`config.mk`:
```
export PLATFORM = asap7
export DESIGN_NAME = mips_mem_arbiter_flat
export DESIGN_NICKNAME = d
export VERILOG_FILES = /design/src/rtl/mips_mem_arbiter_if.sv /design/src/rtl/mips_mem_arbiter.sv /design/src/flat_wrapper.sv
export SDC_FILE = /design/constraint.sdc
export NUM_CORES = 1
export LEC_CHECK = 0
export BUFFER_PORTS_ARGS = -buffer_cell BUFx2_ASAP7_75t_R
export CELL_PAD_IN_SITES_DETAIL_PLACEMENT = 0
export CELL_PAD_IN_SITES_GLOBAL_PLACEMENT = 1
export CORE_MARGIN = 0.5
export CORE_UTILIZATION = 30
export CORNER = BC
export CTS_CLUSTER_SIZE = 8
export DETAILED_ROUTE_END_ITERATION = 16
export PLACE_DENSITY_LB_ADDON = 0.1
export SLEW_MARGIN = 20
export SYNTH_ARGS = -nofsm -noshare
export SYNTH_HDL_FRONTEND = slang
export SYNTH_SLANG_ARGS = --single-unit
```
`constraint.sdc`:
```
# times in ps, capacitances in fF
create_clock -name clk -period 230 [get_ports clk]
set_input_delay 46 -clock clk [delete_from_list [all_inputs] [get_ports clk]]
set_output_delay 46 -clock clk [all_outputs]
set_load 3 [all_outputs]
```
`src/rtl/mips_mem_arbiter_if.sv`:
```
// Purpose: CPU-side request/response and Avalon-style memory bus signals of the arbiter.
// Latency: none, wires only.
// Backpressure: waitrequest from the memory slave stalls the granted requester.
interface mips_mem_arbiter_if;
  // instruction fetch requester
  logic        if_req;
  logic [31:0] if_addr;
  logic        if_valid;
  logic [31:0] if_rdata;
  // data (lw/sw) requester
  logic        d_req;
  logic        d_write;
  logic [31:0] d_addr;
  logic [31:0] d_wdata;
  logic [3:0]  d_byteenable;
  logic        d_valid;
  logic [31:0] d_rdata;
  logic        bus_timeout;
  // memory bus
  logic [31:0] address;
  logic        read;
  logic        write;
  logic [31:0] writedata;
  logic [3:0]  byteenable;
  logic [31:0] readdata;
  logic        waitrequest;

  // arbiter view: takes requests and bus responses, drives the bus and completions
  modport slave (
    input  if_req, if_addr, d_req, d_write, d_addr, d_wdata, d_byteenable,
    input  readdata, waitrequest,
    output if_valid, if_rdata, d_valid, d_rdata, bus_timeout,
    output address, read, write, writedata, byteenable
  );

  // environment view: CPU requesters plus the memory slave
  modport master (
    output if_req, if_addr, d_req, d_write, d_addr, d_wdata, d_byteenable,
    output readdata, waitrequest,
    input  if_valid, if_rdata, d_valid, d_rdata, bus_timeout,
    input  address, read, write, writedata, byteenable
  );
endinterface

```
`src/rtl/mips_mem_arbiter.sv`:
```
// Purpose: round-robin share of one memory bus between instruction fetch and data access.
// Latency: grant edge N, strobe N..N+1, valid N+1..N+2 with zero wait states; grants 3 cycles apart.
// Backpressure: waitrequest holds the bus cycle; a stall of TIMEOUT cycles aborts it and sets bus_timeout.
module mips_mem_arbiter #(
  parameter int unsigned TIMEOUT = 255
) (
  input  logic             clk,
  input  logic             reset,
  input  logic             clk_enable,
  mips_mem_arbiter_if.slave bus
);

  typedef enum logic [1:0] {S_IDLE, S_BUSY, S_DONE} state_e;
  typedef enum logic {G_IF = 1'b0, G_DATA = 1'b1} grant_e;

  localparam logic [15:0] TIMEOUT_C = 16'(TIMEOUT);

  state_e      state_q, state_d;
  // last_grant also names the owner of the transaction in BUSY/DONE
  grant_e      last_grant_q, last_grant_d;
  logic [15:0] cnt_q, cnt_d;
  logic [15:0] cnt_inc;
  logic [31:0] address_q, address_d;
  logic        read_q, read_d;
  logic        write_q, write_d;
  logic [31:0] writedata_q, writedata_d;
  logic [3:0]  byteenable_q, byteenable_d;
  logic [31:0] if_rdata_q, if_rdata_d;
  logic [31:0] d_rdata_q, d_rdata_d;
  logic        if_valid_q, if_valid_d;
  logic        d_valid_q, d_valid_d;
  logic        timeout_q, timeout_d;

  assign cnt_inc = cnt_q + 16'd1;

  // Next-state: arbitration in IDLE, bus completion/abort in BUSY, single valid cycle in DONE.
  always_comb begin
    state_d      = state_q;
    last_grant_d = last_grant_q;
    cnt_d        = cnt_q;
    address_d    = address_q;
    read_d       = read_q;
    write_d      = write_q;
    writedata_d  = writedata_q;
    byteenable_d = byteenable_q;
    if_rdata_d   = if_rdata_q;
    d_rdata_d    = d_rdata_q;
    if_valid_d   = 1'b0;
    d_valid_d    = 1'b0;
    timeout_d    = timeout_q;

    case (state_q)
      S_IDLE: begin
        if (bus.if_req || bus.d_req) begin
          cnt_d   = 16'd0;
          state_d = S_BUSY;
          // fetch wins when alone or when data had the previous grant
          if (bus.if_req && (!bus.d_req || last_grant_q == G_DATA)) begin
            last_grant_d = G_IF;
            address_d    = bus.if_addr;
            read_d       = 1'b1;
            write_d      = 1'b0;
            writedata_d  = 32'd0;
            byteenable_d = 4'hF;
          end else begin
            last_grant_d = G_DATA;
            address_d    = bus.d_addr;
            read_d       = ~bus.d_write;
            write_d      = bus.d_write;
            writedata_d  = bus.d_wdata;
            byteenable_d = bus.d_byteenable;
          end
        end
      end

      S_BUSY: begin
        if (!bus.waitrequest) begin
          if (read_q) begin
            if (last_grant_q == G_IF) if_rdata_d = bus.readdata;
            else                      d_rdata_d  = bus.readdata;
          end
          read_d     = 1'b0;
          write_d    = 1'b0;
          if_valid_d = (last_grant_q == G_IF);
          d_valid_d  = (last_grant_q == G_DATA);
          state_d    = S_DONE;
        end else if (cnt_inc == TIMEOUT_C) begin
          // abandon the stalled cycle; requester still gets its completion pulse
          read_d     = 1'b0;
          write_d    = 1'b0;
          timeout_d  = 1'b1;
          if_valid_d = (last_grant_q == G_IF);
          d_valid_d  = (last_grant_q == G_DATA);
          state_d    = S_DONE;
        end else begin
          cnt_d = cnt_inc;
        end
      end

      S_DONE: begin
        state_d = S_IDLE;
      end

      default: begin
        state_d = S_IDLE;
      end
    endcase
  end

  // State register: synchronous active-low reset, clk_enable freezes everything.
  always_ff @(posedge clk) begin
    if (!reset) begin
      state_q      <= S_IDLE;
      last_grant_q <= G_DATA;
      cnt_q        <= 16'd0;
      address_q    <= 32'd0;
      read_q       <= 1'b0;
      write_q      <= 1'b0;
      writedata_q  <= 32'd0;
      byteenable_q <= 4'd0;
      if_rdata_q   <= 32'd0;
      d_rdata_q    <= 32'd0;
      if_valid_q   <= 1'b0;
      d_valid_q    <= 1'b0;
      timeout_q    <= 1'b0;
    end else if (clk_enable) begin
      state_q      <= state_d;
      last_grant_q <= last_grant_d;
      cnt_q        <= cnt_d;
      address_q    <= address_d;
      read_q       <= read_d;
      write_q      <= write_d;
      writedata_q  <= writedata_d;
      byteenable_q <= byteenable_d;
      if_rdata_q   <= if_rdata_d;
      d_rdata_q    <= d_rdata_d;
      if_valid_q   <= if_valid_d;
      d_valid_q    <= d_valid_d;
      timeout_q    <= timeout_d;
    end
  end

  assign bus.address     = address_q;
  assign bus.read        = read_q;
  assign bus.write       = write_q;
  assign bus.writedata   = writedata_q;
  assign bus.byteenable  = byteenable_q;
  assign bus.if_rdata    = if_rdata_q;
  assign bus.d_rdata     = d_rdata_q;
  assign bus.if_valid    = if_valid_q;
  assign bus.d_valid     = d_valid_q;
  assign bus.bus_timeout = timeout_q;

endmodule

```
`src/flat_wrapper.sv`:
```
// flat-port wrapper written by rule: the top's interface ports become plain ports
module mips_mem_arbiter_flat 
#(
  parameter int unsigned TIMEOUT = 255
)
  (clk, reset, clk_enable, bus_if_req, bus_if_addr, bus_d_req, bus_d_write, bus_d_addr, bus_d_wdata, bus_d_byteenable, bus_readdata, bus_waitrequest, bus_if_valid, bus_if_rdata, bus_d_valid, bus_d_rdata, bus_bus_timeout, bus_address, bus_read, bus_write, bus_writedata, bus_byteenable);
  mips_mem_arbiter_if bus_i ();
  input  logic clk;
  input  logic reset;
  input  logic clk_enable;
  input wire logic [$bits(bus_i.if_req)-1:0] bus_if_req;
  input wire logic [$bits(bus_i.if_addr)-1:0] bus_if_addr;
  input wire logic [$bits(bus_i.d_req)-1:0] bus_d_req;
  input wire logic [$bits(bus_i.d_write)-1:0] bus_d_write;
  input wire logic [$bits(bus_i.d_addr)-1:0] bus_d_addr;
  input wire logic [$bits(bus_i.d_wdata)-1:0] bus_d_wdata;
  input wire logic [$bits(bus_i.d_byteenable)-1:0] bus_d_byteenable;
  input wire logic [$bits(bus_i.readdata)-1:0] bus_readdata;
  input wire logic [$bits(bus_i.waitrequest)-1:0] bus_waitrequest;
  output wire logic [$bits(bus_i.if_valid)-1:0] bus_if_valid;
  output wire logic [$bits(bus_i.if_rdata)-1:0] bus_if_rdata;
  output wire logic [$bits(bus_i.d_valid)-1:0] bus_d_valid;
  output wire logic [$bits(bus_i.d_rdata)-1:0] bus_d_rdata;
  output wire logic [$bits(bus_i.bus_timeout)-1:0] bus_bus_timeout;
  output wire logic [$bits(bus_i.address)-1:0] bus_address;
  output wire logic [$bits(bus_i.read)-1:0] bus_read;
  output wire logic [$bits(bus_i.write)-1:0] bus_write;
  output wire logic [$bits(bus_i.writedata)-1:0] bus_writedata;
  output wire logic [$bits(bus_i.byteenable)-1:0] bus_byteenable;
  assign bus_i.if_req = bus_if_req;
  assign bus_i.if_addr = bus_if_addr;
  assign bus_i.d_req = bus_d_req;
  assign bus_i.d_write = bus_d_write;
  assign bus_i.d_addr = bus_d_addr;
  assign bus_i.d_wdata = bus_d_wdata;
  assign bus_i.d_byteenable = bus_d_byteenable;
  assign bus_i.readdata = bus_readdata;
  assign bus_i.waitrequest = bus_waitrequest;
  assign bus_if_valid = bus_i.if_valid;
  assign bus_if_rdata = bus_i.if_rdata;
  assign bus_d_valid = bus_i.d_valid;
  assign bus_d_rdata = bus_i.d_rdata;
  assign bus_bus_timeout = bus_i.bus_timeout;
  assign bus_address = bus_i.address;
  assign bus_read = bus_i.read;
  assign bus_write = bus_i.write;
  assign bus_writedata = bus_i.writedata;
  assign bus_byteenable = bus_i.byteenable;
  mips_mem_arbiter #(.TIMEOUT(TIMEOUT)) u_core (.clk(clk), .reset(reset), .clk_enable(clk_enable), .bus(bus_i));
endmodule
```
# --- After elaboration in Yosys (flattened, before gate mapping) ---
# Cells that the tools add are included.
classes:
  n_mux: 26
  reduce_logical: 13
  n_bitwise: 3
  eq_ne: 6
  n_addsub: 1
op_table:
  columns: ["cell", "n"]
  rows:
  - ["32-bit 2-to-1 mux", 2]
  - ["16-bit 2-to-1 mux", 3]
  - ["16-bit case mux with 2 select lines", 1]
  - ["16-bit by 1-bit adder with 16-bit output (second input constant)", 1]
  - ["16-bit by 8-bit equality test with 1-bit output (second input constant)", 1]
  - ["5-bit AND reduction", 3]
  - ["1-bit 2-to-1 mux", 13]
  - ["4-bit AND reduction", 2]
  - ["2-bit 2-to-1 mux", 3]
  - ["3-bit AND reduction", 2]
  - ["4-bit 2-to-1 mux", 1]
  - ["2-bit != test (second input constant)", 2]
  - ["1-bit case mux with 2 select lines", 2]
  - ["2-bit case mux with 2 select lines", 1]
  - ["3-bit by 2-bit != test with 1-bit output (second input constant)", 1]
  - ["1-bit inverter", 3]
  - ["2-bit by 1-bit equality test with 1-bit output (second input constant)", 1]
  - ["2-bit logical NOT", 1]
  - ["1-bit logical OR", 2]
  - ["2-bit by 1-bit != test with 1-bit output (second input constant)", 1]
  - ["2-bit nonzero test", 1]
  - ["1-bit logical AND", 1]
  - ["1-bit logical NOT", 1]
totals:
  out_inout_bits: 137
  in_bits: 139
  wordCells: 62
  regBits: 156

# --- Longest topological paths before layout ---
# Gate-level depths: netlist of the first run.
depth:
  ltp_word: 6
  depth_mapped: 10
  ltp_nobuf: 7

# --- Worst setup path after synthesis of the first run ---
# Ideal clock, no wire load.
synth_path:
  path_type: "reg-to-reg"
  startpoint: "register u_core.cnt_q[5]"
  endpoint: "register u_core.cnt_q[13]"
  arrival_ps: 248.9
  setup_slack_ps: -28.0
  stages_incl_launch_ff: 11
  required_ps: 220.9
  n_path_buf: 3
  setup_ps: 9.1
  period_less_slack_ps: 258.0
  path_cell_list: "DFFHQNx1 > OR4x1 > BUFx2 > OR3x1 > OR3x1 > BUFx6f > AO211x2 > OA211x2 > BUFx6f > AND4x1 > AO221x2"
synth_between:
  elab_chain_len: 4
  elab_cells_between_ends: 7
  cone_classes: "add/sub (1); eq/ne (2); mux (3); reduce/logical (1)"
synth_rtl:
  columns: ["element", "line_no", "source"]
  rows:
  - ["start: declaration", "mips_mem_arbiter.sv:21", "logic [15:0] cnt_q, cnt_d;"]
  - ["start signal: assignment", "mips_mem_arbiter.sv:129", "cnt_q <= cnt_d;"]
  - ["16-bit by 1-bit adder with 16-bit output (*)", "mips_mem_arbiter.sv:34", "assign cnt_inc = cnt_q + 16'd1;"]
  - ["16-bit by 8-bit equality test with 1-bit output / 16-bit 2-to-1 mux (equally long branches)", "mips_mem_arbiter.sv:87", "end else if (cnt_inc == TIMEOUT_C) begin"]
  - ["2-bit != test (no line) / 16-bit 2-to-1 mux (equally long branches)", null, null]
  - ["5-bit AND reduction (no line) / 16-bit case mux with 2 select lines (equally long branches)", null, null]
# Every way passes the cells marked *; elsewhere a longest branch is shown, timed or not. The select of a mux whose other input is x is not followed.
# A chain may end at the register's enable or synchronous reset.

# --- Worst setup path in the final report of the first run ---
layout_path:
  startpoint: "register u_core.cnt_q[6]"
  endpoint: "register u_core.cnt_q[14]"
# The elaborated chain is that of the path after synthesis.

==> qor.csv, run 1 <==
stage,metric,value,unit
hold_path,worstHoldPathType,in -> reg,
synth,synth_top_area_cell,DFFHQNx1,
run_status,status,finished with violations,
pwr,clkPwrFrac,41.0,%
sta,setup-tns-final,-190,ps
detailed_routing,dr_wl_m3,1220,um
die,pin_count,276,
setup_path,cp.arrival,300,ps
cells_and_area,drive_gt1_share,51.3,%
clock_network,clkSlewWorstSetupHoldPaths,16,ps
detailed_routing,drt_wl_total,2710,um
synth,syn-num-nets,1013,
setup_path,worstSetupPathType,reg -> reg,
setup_path,r2r_cells,8,
synth,yosysWarnings,1,
place,place_congestion,0.543,
pwr,power.density,18400,nW/um2
clock_network,cts_max_level,4,
pwr,seq_power_share,42.4,%
synth,synth.cell_area,107,um2
setup_path,startpoint_type,flop,
sta,slew_headroom,67.9,%
die,core_area,350,um2
cells_and_area,fillers,1913,
sta,fin_hold_ws,11.9,ps
detailed_routing,vias,8667,
global_route,grt_max_degree,73,
synth,synth_top_cell_area_share,42.7,%
global_route,overflow,0,
pwr,switching_share,25.9,%
clock_network,cts.path.max_buffers,2,
die,die-area,394,um2
die,die_h,19.8,um
place,hpwlAfterDp,1930,um
setup_path,crit_required,285,ps
global_route,grt_use_total,8.23,%
place,port_buffers,275,
hold_path,hold_end,u_core.bus.d_rdata[24],
global_route,grt_pass1_vias,7805,
detailed_routing,drtAntennaViolNets,0,
clock_network,cts_tree,built,
flow_run,cap_viol_max_count,0,
die,rows,69,
setup_path,regToRegStartpoint,u_core.cnt_q[6],
setup_path,end_kind,flop,
sta,timing.final.ws_setup,-14.9,ps
sta,hold_viol_final,0,
synth,synthTopCellsByArea,"DFFHQNx1 43%, OA211x2 11%, AO21x1 8.4%",
detailed_routing,route.detailed.drc,0,
cells_and_area,postLayoutCellArea,140,um2
detailed_routing,dr.pass1.iters,4,
synth,syn_inst,874,
sta,finalCriticalPeriod,245,ps
sta,fin_crit_sh,106,%
die,initial_core_util,30.4,%
clock_network,cts.sinks,156,
cells_and_area,insertedDiodeCount,0,
synth,yosysSeqAreaShare,42.7,%
clock_network,clk_latency,67,ps
pwr,leakage,94.1,nW
pwr,pwr-share-comb,16.5,%
pwr,power_switching,667,uW
sta,worstMarginPinSlew,103,ps
cells_and_area,layout.nets,1330,
clock_network,cts-root-buf,BUFx4,
setup_path,reg2reg_to,u_core.cnt_q[14],
clock_network,cts_buffers,17,
setup_path,reg2reg_slack,-15,ps
detailed_routing,vias_per_cell,6.46,
sta,rsz0062_at_grt,yes,
pwr,vdd_drop_max,6.33,mV
synth,avgSynthCellArea,0.122,um2
setup_path,startpoint,u_core.cnt_q[6],
run_status,violations,setup timing,
pwr,p_int,1.91,mW
setup_path,crit_fanout,5,
detailed_routing,m2_length,1100,um
detailed_routing,wire_per_inst,2.02,um
synth,synth-seq-cells,156,
global_route,grt_pass1_wl,4040,um
sta,setup_viol,20,
hold_path,min_delay_path_depth,3,
sta,maxClockFrequency,4080,MHz
detailed_routing,initialDrtViolationCount,171,
place,dpl_cell_area,131,um2
synth,synth_cell_types,36,
cells_and_area,synthToLayoutAreaGrowth,31.4,%
hold_path,worstHoldStart,bus_readdata[24],
sta,maxSlewViolCount,0,
detailed_routing,wl_m4,243,um
sta,finalClockSkew,5.81,ps
die,dieWidth,19.8,um
power groups by stage:
| stage | combinational, mW | clock, mW | sequential [mW] |
|---|---|---|---|
| floorplan | 0.280 | 0 | 1.12 |
| global placement | 0.415 | 0 | 1.13 |
| detailed placement | 0.414 | 0 | 1.13 |
| CTS | 0.428 | 1.08 | 1.09 |
| global route | 0.446 | 1.11 | 1.09 |
| finish | 0.425 | 1.06 | 1.09 |
layout make-up:
class / count / area [um2] / share of cell area, %
flip-flops and latches: 156 / 45.5 / 32.5
repair buffers: 364 / 28.2 / 20.2
clock buffers: 23 / 4.78 / 3.42
clock inverters: 9 / 1.05 / 0.750
well taps: 138 / 4.02 / 2.87
inverters: 157 / 6.87 / 4.90
multi-input cells: 495 / 49.6 / 35.4
per-stage QoR:
step	std cells	util [%]	setup slack (ps)	power, mW
4_1_cts	1335	39.8	-15.3	2.60
2_1_floorplan	874	-	-25.4	1.40
3_3_place_gp	1269	37.3	-27.5	1.54
3_5_place_dp	1269	37.3	-29.8	1.54
5_1_grt	1342	40.0	-20.9	2.65
6_report	1342	40.0	-14.9	2.57
Yosys cell counts, drive strengths merged:
cell / n
AND3: 46
OAI22: 1
AO22: 2
AO32: 6
AO31: 1
NOR3: 2
INV: 157
AOI211: 1
OR3: 13
NAND2: 74
AO21: 102
OR5: 3
AOI21: 4
AND5: 2
XNOR2: 3
BUF: 68
OR2: 4
OA211: 102
OA21: 14
OA22: 1
DFFHQN: 156
AO211: 4
OA31: 2
OR4: 4
AND2: 77
AND4: 6
AO221: 3
NOR2: 16
flip-flops by register name, indices dropped and copies added (netlist names), 2 cells and up:
name                   cells
u_core.bus.address        32
u_core.bus.d_rdata        32
u_core.bus.if_rdata       32
u_core.bus.writedata      32
u_core.cnt_q              16
u_core.bus.byteenable      4
u_core.state_q             2
repair_timing:
item,4_1_cts,5_1_grt
hold buffers,28,5
endpoints found under the hold margin,52,10
setup buffers,4,2
gates cloned,2,0
setup endpoints to repair,21,21
gates resized for setup,6,0
pin swaps,13,5
routing by layer:
layer	GRT usage [%]	vias to the layer above	part of all wire [%]
M3	15.4	473	45
M7	0	-	0
M1	-	3517	-
M5	2.82	0	5.3
M6	0	0	0
M2	18.7	4499	41
M4	3.62	178	9.0
placed cells by master, fill, tap and decap left out, drive strengths merged, types with 2 or more instances in the layout:
| cell | instances |
|---|---|
| AND2 | 77 |
| AND3 | 46 |
| AND4 | 6 |
| AND5 | 2 |
| AO21 | 102 |
| AO211 | 4 |
| AO22 | 2 |
| AO221 | 3 |
| AO32 | 6 |
| AOI21 | 4 |
| BUF | 387 |
| DFFHQN | 156 |
| INV | 165 |
| NAND2 | 74 |
| NOR2 | 16 |
| NOR3 | 2 |
| OA21 | 15 |
| OA211 | 103 |
| OA31 | 2 |
| OR2 | 4 |
| OR3 | 13 |
| OR4 | 4 |
| OR5 | 3 |
| XNOR2 | 3 |
critical path: stages (launching register included):
cell	delay [ps]
DFFHQNx1	40
OR4x2	41
OR3x1	28
OA31x2	20
OAI22x1	16
OA211x2	30
BUFx3	16
AND4x1	23
AO211x2	17
kinds of logic (layout without fill, tap and decap cells):
group           Yosys count  in the layout  share of synthesized area, %
xor+xnor                  3              3                         0.451
simple gates            247            247                          20.9
flops                   156            156                          42.7
compound gates          243            245                          24.6
buf+inv                 225            553                          11.4
worst max path at each step:
stage	to	slack, ps
after floorplan	u_core.cnt_q[13]	-25
after global placement	u_core.cnt_q[13]	-28
after detailed placement	u_core.cnt_q[14]	-30
after CTS	u_core.cnt_q[14]	-15
after global routing	u_core.cnt_q[14]	-21
final	u_core.cnt_q[14]	-15
Note: power is estimated with default switching activity, not from simulation.
==> run 2: changes to the inputs <==
--- a/config.mk
+++ b/config.mk
@@ -5,6 +5,7 @@
 export SDC_FILE = /design/constraint.sdc
 export NUM_CORES = 1
 export LEC_CHECK = 0
+export ABC_AREA = 1
 export BUFFER_PORTS_ARGS = -buffer_cell BUFx2_ASAP7_75t_R
 export CELL_PAD_IN_SITES_DETAIL_PLACEMENT = 0
 export CELL_PAD_IN_SITES_GLOBAL_PLACEMENT = 1
==> qor.csv, run 2 <==
stage,metric,value,unit
setup_path,crit_required,290,ps
pwr,vdd_drop_max,7.10,mV
die,core_area,360,um2
synth,synth.most_common_cell,INVx1,
synth,yosysSeqAreaShare,41.5,%
clock_network,cts.path.max_buffers,2,
die,pin_count,276,
synth,synthTopCellsByArea,"DFFHQNx1 41%, NAND2x1 8.1%, INVx1 7.1%",
detailed_routing,dr.pass1.iters,4,
setup_path,crit_buf_inv,2,
global_route,grt_pass1_wl,4190,um
die,die-area,405,um2
sta,maxClockFrequency,4220,MHz
synth,synthFlopType,DFFHQNx1,
pwr,power.density,18300,nW/um2
clock_network,cts_buffers,17,
setup_path,end_kind,flop,
detailed_routing,drt_wl_total,2720,um
flow_run,cap_viol_max_count,0,
cells_and_area,layout_commonest_cell,BUFx2,
synth,synth_cell_types,25,
synth,synth_top_cell_area_share,41.5,%
hold_path,worstHoldPathType,in -> reg,
sta,fin_crit_sh,103,%
global_route,grt_pass1_vias,8203,
clock_network,clkSlewWorstSetupHoldPaths,14,ps
die,rows,70,
die,initial_core_util,30.4,%
detailed_routing,drtAntennaViolNets,0,
detailed_routing,vias_per_cell,6.16,
cells_and_area,drive_gt1_share,50.2,%
sta,rsz0062_at_grt,yes,
sta,setup_viol,20,
clock_network,cts_max_level,4,
sta,finalClockSkew,3.93,ps
sta,maxSlewViolCount,0,
synth,syn_inst,897,
global_route,grt_use_total,8.20,%
cells_and_area,mostFrequentLayoutCells,"312 x BUFx2, 177 x INVx1, 154 x DFFHQNx1, 100 x NAND2x1, 74 x OA21x2",
cells_and_area,fillers,1949,
clock_network,cts-root-buf,BUFx4,
synth,async_reset_ff_share,0,%
pwr,power,2.65,mW
setup_path,worstSetupPathType,reg -> reg,
detailed_routing,route.detailed.drc,0,
setup_path,cp.arrival,298,ps
die,die_h,20.1,um
clock_network,cts_tree,built,
setup_path,slowest_stage,DFFHQNx1,
detailed_routing,wire_per_inst,1.96,um
place,dp_slack,-12.5,ps
detailed_routing,initialDrtViolationCount,93,
synth,synth.cell_area,110,um2
synth,yosysWarnings,1,
setup_path,cpLargestDelayFamily,simple AND/OR/NAND/NOR gates,
sta,fin_hold_ws,5.82,ps
setup_path,crit_fanout,8,
die,dieWidth,20.1,um
setup_path,slowest_delay,47,ps
synth,avgSynthCellArea,0.122,um2
global_route,overflow,0,
setup_path,path_common_cell,NOR2x1,
sta,setup-tns-final,-87.7,ps
sta,timing.final.ws_setup,-7.23,ps
setup_path,startpoint_type,flop,
sta,worstMarginPinSlew,75.9,ps
synth,synthTopCellsByCount,"178 x INVx1, 156 x DFFHQNx1, 101 x NAND2x1, 74 x OA21x2, 65 x OA211x2",
place,port_buffers,275,
run_status,violations,setup timing,
cells_and_area,insertedDiodeCount,0,
setup_path,crit_chain,NOR2x1 -> NAND2x2 -> NOR2x2 -> XOR2x2 -> INVx1 -> NAND3x1 -> NOR2x1 -> AOI21x1 -> OAI21x1 -> BUFx6f -> NOR2x1 -> NOR2x2,
sta,hold_viol_final,0,
synth,syn-num-nets,1036,
place,hpwlAfterDp,1980,um
synth,synth_top_area_cell,DFFHQNx1,
clock_network,cts.sinks,156,
synth,synth-seq-cells,156,
run_status,status,finished with violations,
sta,slew_headroom,76.3,%
place,place_congestion,0.551,
sta,finalCriticalPeriod,237,ps
cells_and_area,synthToLayoutAreaGrowth,31.9,%
cells_and_area,layout.nets,1373,
global_route,grt_max_degree,49,
detailed_routing,vias,8548,
pwr,leakage,94.5,nW
clock_network,clk_latency,64,ps
## run 2: per-stage QoR
step / utilization, % / area [um2] / instances
after floorplan: - / 110 / 897
after global placement: 37.4 / 135 / 1309
after detailed placement: 37.4 / 135 / 1309
after CTS: 40.0 / 144 / 1381
after global routing: 40.2 / 145 / 1387
final: 40.2 / 145 / 1387
## run 2: repair_timing
action | 4_1_cts | 5_1_grt
hold buffers | 33 | 4
cloned | 1 | 0
hold endpoints to repair | 58 | 8
gates resized for setup | 1 | 4
setup buffers | 6 | 2
pin swaps | 10 | 7
endpoints found under the setup margin | 19 | 42
## run 2: area by class of cell
type	instances	area (um2)	share of cell area, %
Multi-Input combinational cell	509	52.5	36.2
Clock inverter	8	0.962	0.665
Tap cell	140	4.08	2.82
Clock buffer	24	5.29	3.66
Sequential cell	156	45.5	31.5
Inverter	179	7.86	5.43
Timing Repair Buffer	371	28.5	19.7
## run 2: worst register-to-register path, stage by stage (launching register included)
cell and delay [ps]:
DFFHQNx1 47, NOR2x1 20, NAND2x2 18, NOR2x2 15, XOR2x2 31, INVx1 9, NAND3x1 13, NOR2x1 12
AOI21x1 11, OAI21x1 13, BUFx6f 21, NOR2x1 16, NOR2x2 9
## run 2: path summary, 6_finish.rpt
check / end / depth (start not counted) / from / slack [ps]
setup / recovery: u_core.cnt_q[1] / 12 / u_core.cnt_q[7] / -7
hold / removal: u_core.bus.address[19] / 3 / bus_if_addr[19] / 6
setup reg to reg: u_core.cnt_q[1] / 12 / u_core.cnt_q[7] / -7
hold reg to reg: u_core.bus.bus_timeout / 1 / u_core.bus.bus_timeout / 37
## run 2: layer usage
| layer | track usage (%) | vias to the layer above | wire, um |
|---|---|---|---|
| M3 | 14.1 | 424 | 1150 |
| M1 | - | 3546 | - |
| M5 | 4.47 | 2 | 200 |
| M7 | 0 | - | 0 |
| M6 | 0 | 0 | 0 |
| M4 | 3.01 | 166 | 204 |
| M2 | 19.1 | 4410 | 1170 |
## run 2: report_power, final
part	internal (mW)	total, mW	switching, mW	leakage, nW
clock	0.677	1.12	0.442	5.69
sequential	1.09	1.10	0.0164	25.6
combinational	0.218	0.434	0.216	63.2
## run 2: cells by family after synthesis
| family | share of synthesized area (%) |
|---|---|
| AND/OR/NAND/NOR | 22.8 |
| AO/OA/AOI/OAI | 24.4 |
| buffers and inverters | 10.9 |
| flip-flops | 41.5 |
| XOR/XNOR | 0.452 |
